--- src/rtl/flow_zigzag.sv ---
// rtl/flow_zigzag.sv - JPEG zigzag reorder stage with ping-pong block banks
module flow_zigzag #(
    parameter int N = 2,
    parameter int W = 16
) (
    input  logic                clk,
    input  logic                rst_n,
    input  logic                en,
    input  logic                in_valid,
    input  logic [N-1:0][W-1:0] in_data,
    input  logic                in_sob,
    input  logic                in_eob,
    input  logic                in_sof,
    output logic                out_valid,
    output logic [N-1:0][W-1:0] out_data,
    output logic                out_sob,
    output logic                out_eob,
    output logic                out_sof,
    output logic                out_err
);
    localparam int BEATS = 64 / N;
    localparam int BW = $clog2(BEATS);
    localparam logic [BW-1:0] LAST = BW'(BEATS - 1);
    localparam int ZZ [64] = '{
        0, 1, 8, 16, 9, 2, 3, 10, 17, 24, 32, 25, 18, 11, 4, 5,
        12, 19, 26, 33, 40, 48, 41, 34, 27, 20, 13, 6, 7, 14, 21, 28,
        35, 42, 49, 56, 57, 50, 43, 36, 29, 22, 15, 23, 30, 37, 44, 51,
        58, 59, 52, 45, 38, 31, 39, 46, 53, 60, 61, 54, 47, 55, 62, 63};

    logic [W-1:0]        mem_q [2][64];
    logic [BW-1:0]       wcnt_q, wcnt_d, rcnt_q, rcnt_d, widx;
    logic                wb_q, wb_d, rbank_q, rbank_d, rd_act_q, rd_act_d;
    logic [1:0]          full_q, full_d, bsof_q, bsof_d;
    logic                cur_sof_q, cur_sof_d, drop_q, drop_d, stray_q, stray_d;
    logic                err_d, wr_en, commit, rel;
    logic                out_valid_d, out_sob_d, out_eob_d, out_sof_d;
    logic [N-1:0][W-1:0] out_data_d;

    always_comb begin
        wcnt_d    = wcnt_q;
        wb_d      = wb_q;
        bsof_d    = bsof_q;
        cur_sof_d = cur_sof_q;
        drop_d    = drop_q;
        stray_d   = stray_q;
        err_d     = 1'b0;
        wr_en     = 1'b0;
        commit    = 1'b0;
        widx      = in_sob ? '0 : wcnt_q;
        if (in_valid) begin
            if (in_sob) cur_sof_d = in_sof;
            if (drop_q && !in_sob) begin
                // Stray beats of a dropped block report once, then stay silent
                if (!stray_q) begin
                    err_d   = 1'b1;
                    stray_d = 1'b1;
                end
            end else begin
                drop_d  = 1'b0;
                stray_d = 1'b0;
                if (in_eob && widx == LAST) begin
                    wcnt_d = '0;
                    if (&full_q) begin
                        err_d = 1'b1;
                    end else begin
                        wr_en          = 1'b1;
                        commit         = 1'b1;
                        wb_d           = ~wb_q;
                        bsof_d[wb_q]   = in_sob ? in_sof : cur_sof_q;
                    end
                end else if (in_eob || widx == LAST) begin
                    err_d  = 1'b1;
                    drop_d = 1'b1;
                    wcnt_d = '0;
                end else begin
                    wr_en  = 1'b1;
                    wcnt_d = widx + 1'b1;
                end
            end
        end
    end

    always_comb begin
        rd_act_d    = rd_act_q;
        rbank_d     = rbank_q;
        rcnt_d      = rcnt_q;
        rel         = 1'b0;
        out_valid_d = 1'b0;
        out_sob_d   = 1'b0;
        out_eob_d   = 1'b0;
        out_sof_d   = 1'b0;
        out_data_d  = '0;
        if (rd_act_q) begin
            out_valid_d = 1'b1;
            out_sob_d   = (rcnt_q == '0);
            out_eob_d   = (rcnt_q == LAST);
            out_sof_d   = (rcnt_q == '0) && bsof_q[rbank_q];
            for (int i = 0; i < N; i++)
                out_data_d[i] = mem_q[rbank_q][6'(ZZ[6'(int'(rcnt_q) * N + i)])];
            if (rcnt_q == LAST) begin
                rel = 1'b1;
                if (full_q[~rbank_q]) begin
                    rbank_d = ~rbank_q;
                    rcnt_d  = '0;
                end else begin
                    rd_act_d = 1'b0;
                end
            end else begin
                rcnt_d = rcnt_q + 1'b1;
            end
        end else if (|full_q) begin
            // With both banks full, the write pointer names the older block
            rd_act_d = 1'b1;
            rcnt_d   = '0;
            rbank_d  = (&full_q) ? wb_q : full_q[1];
        end
        full_d = full_q;
        if (rel) full_d[rbank_q] = 1'b0;
        if (commit) full_d[wb_q] = 1'b1;
    end

    always_ff @(posedge clk) begin
        if (en && wr_en) begin
            for (int i = 0; i < N; i++)
                mem_q[wb_q][6'(int'(widx) * N + i)] <= in_data[i];
        end
    end

    always_ff @(posedge clk or negedge rst_n) begin
        if (!rst_n) begin
            wcnt_q    <= '0;
            wb_q      <= 1'b0;
            full_q    <= '0;
            bsof_q    <= '0;
            cur_sof_q <= 1'b0;
            drop_q    <= 1'b0;
            stray_q   <= 1'b0;
            rd_act_q  <= 1'b0;
            rbank_q   <= 1'b0;
            rcnt_q    <= '0;
            out_valid <= 1'b0;
            out_sob   <= 1'b0;
            out_eob   <= 1'b0;
            out_sof   <= 1'b0;
            out_err   <= 1'b0;
            out_data  <= '0;
        end else if (en) begin
            wcnt_q    <= wcnt_d;
            wb_q      <= wb_d;
            full_q    <= full_d;
            bsof_q    <= bsof_d;
            cur_sof_q <= cur_sof_d;
            drop_q    <= drop_d;
            stray_q   <= stray_d;
            rd_act_q  <= rd_act_d;
            rbank_q   <= rbank_d;
            rcnt_q    <= rcnt_d;
            out_valid <= out_valid_d;
            out_sob   <= out_sob_d;
            out_eob   <= out_eob_d;
            out_sof   <= out_sof_d;
            out_err   <= err_d;
            out_data  <= out_data_d;
        end
    end
endmodule

--- config.mk ---
export PLATFORM = asap7
export DESIGN_NAME = flow_zigzag
export DESIGN_NICKNAME = d
export VERILOG_FILES = /design/src/rtl/flow_zigzag.sv
export SDC_FILE = /design/constraint.sdc
export NUM_CORES = 2
export LEC_CHECK = 0
export BUFFER_PORTS_ARGS = -buffer_cell BUFx3_ASAP7_75t_R
export CAP_MARGIN = 20
export CORE_ASPECT_RATIO = 0.8
export CORE_MARGIN = 0.75
export CORE_UTILIZATION = 49
export CORNER = TC
export CTS_BUF_LIST = BUFx16f_ASAP7_75t_R
export CTS_CLUSTER_SIZE = 8
export DETAILED_ROUTE_END_ITERATION = 7
export PLACE_DENSITY = 0.75
export SLEW_MARGIN = 10
export SYNTH_ARGS = -nofsm -noshare
export SYNTH_HDL_FRONTEND = slang
export SYNTH_SLANG_ARGS = --single-unit
--- constraint.sdc ---
# times in ps, capacitances in fF
create_clock -name clk -period 665 [get_ports clk]
set_input_delay 33.25 -clock clk [delete_from_list [all_inputs] [get_ports clk]]
set_output_delay 33.25 -clock clk [all_outputs]
set_load 2 [all_outputs]
# Yosys cells after proc, flatten, opt, wreduce, memory -nomap -nowiden
# Memory sizes are Yosys's and may differ from the RTL's.
# Index checks and enable logic that the tools add are counted.
[totals] reg_bits=57 ram_bits=2048 rom_bits=4096 input_bits=39 output_inout_bits=37 elab_cells=2190 memories=3
[op_classes] add_sub_neg=4 n_lt_le_gt_ge=13 eq_ne=5 n_mux=1092 bitwise_logic=1037 reduce_logical=19
[memory_table] name="(no name shown)" depth=64 word_bits=32 rd=1 rd_ports_with_merged_regs=0 wr=0 line="99" text="out_data_d[i] = mem_q[rbank_q][6'(ZZ[6'(int'(rcnt_q) * N + i)])];"
[memory_table] name="(no name shown)" depth=64 word_bits=32 rd=1 rd_ports_with_merged_regs=0 wr=0 line="99"
[memory_table] name="mem_q" depth=2 word_bits=1024 rd=1 rd_ports_with_merged_regs=0 wr=1 line="30" text="logic [W-1:0] mem_q [2][64];"
[op_table] operator="2-to-1 mux 1024 bit" count=2
[op_table] operator="2-to-1 mux 1 bit" count=1063
[op_table] operator="bitwise OR 1 bit" count=1024
[op_table] operator="binary-select mux 16 bit (select 6 bit)" count=2
[op_table] operator="demux 16 bit (select 6 bit)" count=2
[op_table] operator="2-to-1 mux 16 bit" count=6
[op_table] operator="greater-or-equal comparator 6 x 7 -> 1 bit (second input constant)" count=6
[op_table] operator="inverter 6 bit" count=6
[op_table] operator="2-to-1 mux 5 bit" count=7
[op_table] operator="2-to-1 mux 32 bit" count=1
[op_table] operator="2-to-1 mux 6 bit" count=4
[op_table] operator="adder 6 x 1 -> 6 bit (second input constant)" count=2
[op_table] operator="< comparator 6 x 1 -> 1 bit (second input constant)" count=2
[op_table] operator="adder 5 x 1 -> 5 bit (second input constant)" count=2
[op_table] operator="== test 5 bit (second input constant)" count=2
[op_table] operator="logical AND 1 bit" count=8
[op_table] operator="< comparator 1 x 2 -> 1 bit (second input constant)" count=3
[op_table] operator="AND reduction 3 bit" count=2
[op_table] operator="logical NOT 5 bit" count=1
[op_table] operator="AND reduction 5 bit" count=1
[op_table] operator="2-to-1 mux 2 bit" count=2
[op_table] operator="inequality test 2 x 1 -> 1 bit (second input constant)" count=2
[op_table] operator="inverter 1 bit" count=4
[op_table] operator="AND reduction 2 bit" count=2
[op_table] operator="12 further kinds" count=14

# Logic depth before layout (Yosys ltp)
[depth] ltp_word=11 mapped_depth=13

# Worst setup path after synthesis
# No wires, ideal clock.
[synth_path] kind="reg2reg" start="register rcnt_q[2]" end="register out_data[11] in the netlist's numbering" arrival_ps=393.2 required_time_ps=638.5 path_slack_ps=245.2 path_stages_with_launch=12 path_buffers=4 synth_period_minus_slack_ps=419.8 path_cell_list="DFFASRHQNx1 > BUFx2 > AO22x1 > AO211x2 > BUFx3 > BUFx2 > BUFx2 > AOI21x1 > AO32x1 > OA21x2 > OR3x1 > NAND3x1"
[synth_via] elab_chain_len=9 word_cells_on_any_way=10
[synth_lines] element="start: declaration" line="31" text="logic [BW-1:0] wcnt_q, wcnt_d, rcnt_q, rcnt_d, widx;"
[synth_lines] element="start signal: assignment" line="157" text="rcnt_q <= rcnt_d;"
[synth_lines] element="inverter 6 bit (implied by the code) *" line="99"
[synth_lines] element="memory read (64 x 32 bit) or greater-or-equal comparator 6 x 7 -> 1 bit (tied branches)"
[synth_lines] element="2-to-1 mux 6 bit (implied by the code) * (2 in series)" line="99"
[synth_lines] element="inverter 6 bit (implied by the code) *" line="99"
[synth_lines] element="binary-select mux 16 bit (select 6 bit) *" line="99"
[synth_lines] element="2-to-1 mux 16 bit (implied by the code) * (2 in series)" line="99"
[synth_lines] element="2-to-1 mux 32 bit *" line="93" text="if (rd_act_q) begin"
[synth_lines] element="end signal: assignment" line="163" text="out_data <= out_data_d;"
[synth_lines] element="end: declaration" line="15" text="output logic [N-1:0][W-1:0] out_data,"
# Every way passes the cells marked *; elsewhere a longest branch is shown, timed or not. The select of a mux whose other input is x is not followed.
# A chain may end at the register's enable or synchronous reset.

# Worst setup path in the final report
[layout_path] start="register rcnt_q[0]" end="register out_data[28] in the netlist's numbering"
[layout_via] elab_chain_len=10 word_cells_on_any_way=11
[layout_lines] element="adder 6 x 1 -> 6 bit *" line="99"
[layout_lines] element="inverter 6 bit (implied by the code) *" line="99"
[layout_lines] element="memory read (64 x 32 bit) or greater-or-equal comparator 6 x 7 -> 1 bit (tied branches)"
[layout_lines] element="2-to-1 mux 6 bit (implied by the code)" line="99"
[layout_lines] element="2-to-1 mux 6 bit (implied by the code) *" line="99"
[layout_lines] element="inverter 6 bit (implied by the code) *" line="99"
[layout_lines] element="binary-select mux 16 bit (select 6 bit) *" line="99"
[layout_lines] element="2-to-1 mux 16 bit (implied by the code) * (2 in series)" line="99"
[layout_lines] element="2-to-1 mux 32 bit *" line="93"
# Marked as above.

==> qor.csv <==
metric,value,unit
status,finished with violations,
failing checks,max-slew violations,
total CTS buffers,152,
main flop type after synthesis,DFFHQNx1,
Final nets,6381,
hpwl dp,12180,um
setup bufs post-CTS,0,
clock group share of total power,0.275,
Avg WL per Cell,3.150,um
count of cell types in the netlist,38,
utilization after layout,0.5231,
TritonCTS clock tree,built,
setup TNS,0,ps
Synth Cell Area,803.5,um^2
Max clock buf depth,3,
DR DRC count,0,
top-area cell type share of the netlist area,0.3709,
share of layout cells above drive strength 1,0.3070,
DR vias/cell,8.827,
Static Leak,836.0,nW
"flops & latches, synth",1079,
power per cell area,10830,nW/um^2
row count,133,
"Avg Cell Area, Syn",0.1242,um^2
drt pass-1 iters,5,
slew margin rel.,-0.07822,
"Area growth, synth to finish",5.789,%
Post-Syn Instances,6468,
root buffer cell,BUFx16f,
Final ANT Viol Nets,0,
H-Tree Depth,4,
vias in the first global route,51220,
pin count of the biggest net entering global routing,257,
Core Region,1625,um^2
number of port buffers,75,
Worst Path Arrival,677,ps
RSZ-0062 raised after global routing,false,
CP Capture Type,flip-flop,
fin cells,6720,
Fmax achieved,1.655,GHz
worst-path cell chain,"INVx1, AO21x1, AOI21x1, BUFx10, OA211x2, INVx1, OA211x2, OR4x1, AOI22x1, AO32x1",
Comb pwr share,0.444,
post-synth top area cell,DFFHQNx1,
max incr delay on CP,118,ps
Max Transition Viols Final,69,
Worst-Skew Late Latency,112,ps
largest cells by area after synthesis,"DFFHQNx1 (37%), AO21x1 (18%), NOR2x1 (12%), AND2x2 (6.2%), OA211x2 (5.6%)",
final setup skew,21.88,ps
Pint,0.006141,W
Worst path slowest cell,DFFASRHQNx1,
sequential share of the synthesized area,0.3978,
Hold WC Path Type,primary input to flip-flop,
DIE AREA,1764,um^2
Worst-Margin Slew,345.0,ps
drt total wl,21170,um
initial DRC count,1554,
total gr overflow,0,
Max IR drop VDD,6.607,mV
switch share,0.3328,
gr usage total,0.1397,
CTS Sinks,1079,
# IOs,76,
Switch Pwr,0.003063,W
sequential share of power,0.280,
die boundary width,46.77,um
part of the cycle the worst path needs,0.9086,
Critical Path Source Type,flip-flop,
Max Cap Violations,0,
Initial Util,0.4944,
first-pass GRT wire length,30700,um
gpl congestion,0.5914,
crit path time final,604.2,ps
die span in y,37.72,um
Crit Path Max Fanout,89,
"Clk pin slew, worst setup/hold paths",10,ps
"Data required, critical path",738,ps
Worst Setup Path Type,flip-flop to flip-flop,
asr flop ratio synth,0.05283,
# hold bufs at CTS,116,
total number of vias,59320,
Final Hold Fails,0,
final-report setup violation count,0,
post-cts gate resize count,0,
synth warn,3,
Cells after DPL,6405,
Antenna diodes,0,
[power groups by stage]
stage	logic, W	registers, W	clock network [W]
6_report	0.00409	0.00258	0.00253
5_1_grt	0.00420	0.00259	0.00261
4_1_cts	0.00400	0.00258	0.00253
3_5_place_dp	0.00397	0.00262	0
3_3_place_gp	0.00395	0.00262	0
2_1_floorplan	0.00349	0.00258	0
[stage by stage]
step	cell area, um^2	setup WS, ps	hold slack, ps	total power, W
3_3_place_gp	787.5	121.4	41.96	0.006565
3_5_place_dp	787.5	110.6	42.54	0.006586
6_report	850.0	60.77	8.494	0.009205
2_1_floorplan	805.9	245.2	12.09	0.006069
4_1_cts	850.0	102.1	0.2253	0.009110
5_1_grt	850.0	56.25	6.406	0.009394
[cell type report]
cell class                 count  area, um^2
tie                           57       2.493
fill                        7715       775.0
clock buffer                 159       51.00
tap                          333       9.710
timing repair buffer         301       28.96
clock inverter                40       3.033
sequential                  1079       319.6
inverter                      99       4.389
multi-input combinational   4652       430.8
[cells in the mapped netlist, drive strengths merged, types with 41 or more instances]
master / count
OR4: 45
DFFASRHQN: 57
DFFHQN: 1022
OA211: 388
AO21: 1618
AND2: 569
AND3: 41
BUF: 637
AOI21: 41
OR3: 116
NOR2: 1067
OA21: 118
INV: 99
NAND2: 69
AO32: 67
OR2: 401
[placed cells by master, fill, tap and decap left out, types with 118 or more instances in the layout]
cell,netlist,routed
INVx1,98,129
OA211x2,388,388
BUFx16f,0,159
OA21x2,118,118
BUFx3,23,129
AO21x1,1618,1617
OR2x2,401,401
DFFHQNx1,1022,1022
AND2x2,568,568
NOR2x1,1059,1059
[state kept, by name (all words and copies together) (netlist names)]
name	count
drop_q	1
rd_act_q	1
wb_q	1
rbank_q	1
out_sob	1
out_err	1
mem_q	1022
bsof_q	2
out_valid	1
out_sof	1
rcnt_q	5
stray_q	1
cur_sof_q	1
out_eob	1
wcnt_q	5
full_q	2
out_data	32
[worst paths after layout]
kind	start	to	slack [ps]	depth (start not counted)
max	rcnt_q[0]$_DFFE_PN0P_	out_data[28]$_DFFE_PN0P_	61	10
min	in_data[21]	mem_q[1][709]$_DFFE_PP_	8	3
max reg2reg	rcnt_q[0]$_DFFE_PN0P_	out_data[28]$_DFFE_PN0P_	61	10
min reg2reg	full_q[1]$_DFFE_PN0P_	full_q[1]$_DFFE_PN0P_	70	1
max in group asynchronous	rst_n	out_data[11]$_DFFE_PN0P_	595	5
min in group asynchronous	rst_n	out_data[7]$_DFFE_PN0P_	18	5
[layer usage]
| layer | routed length [um] | global-route usage |
|---|---|---|
| M7 | 0 | 0 |
| M6 | 14 | 0 |
| M5 | 523 | 0.02576 |
| M4 | 3391 | 0.04933 |
| M3 | 9680 | 0.2703 |
| M2 | 7558 | 0.3388 |
[logic make-up after synthesis]
kind of cell           share of synthesized area
AO/OA/AOI/OAI                             0.2785
XOR/XNOR                               0.0003992
buffers and inverters                    0.06602
flip-flops                                0.3978
other                                 0.00005444
AND/OR/NAND/NOR                           0.2572
[worst max-delay path: cells and delay by family, from the launching register on]
family | cells | cell delay, ps
buffers and inverters | 3 | 126
and+or+nand+nor | 1 | 39
AOI/OAI and AO/OA | 6 | 211
DFF | 1 | 118
No activity file was read; power rests on OpenSTA's default activity.
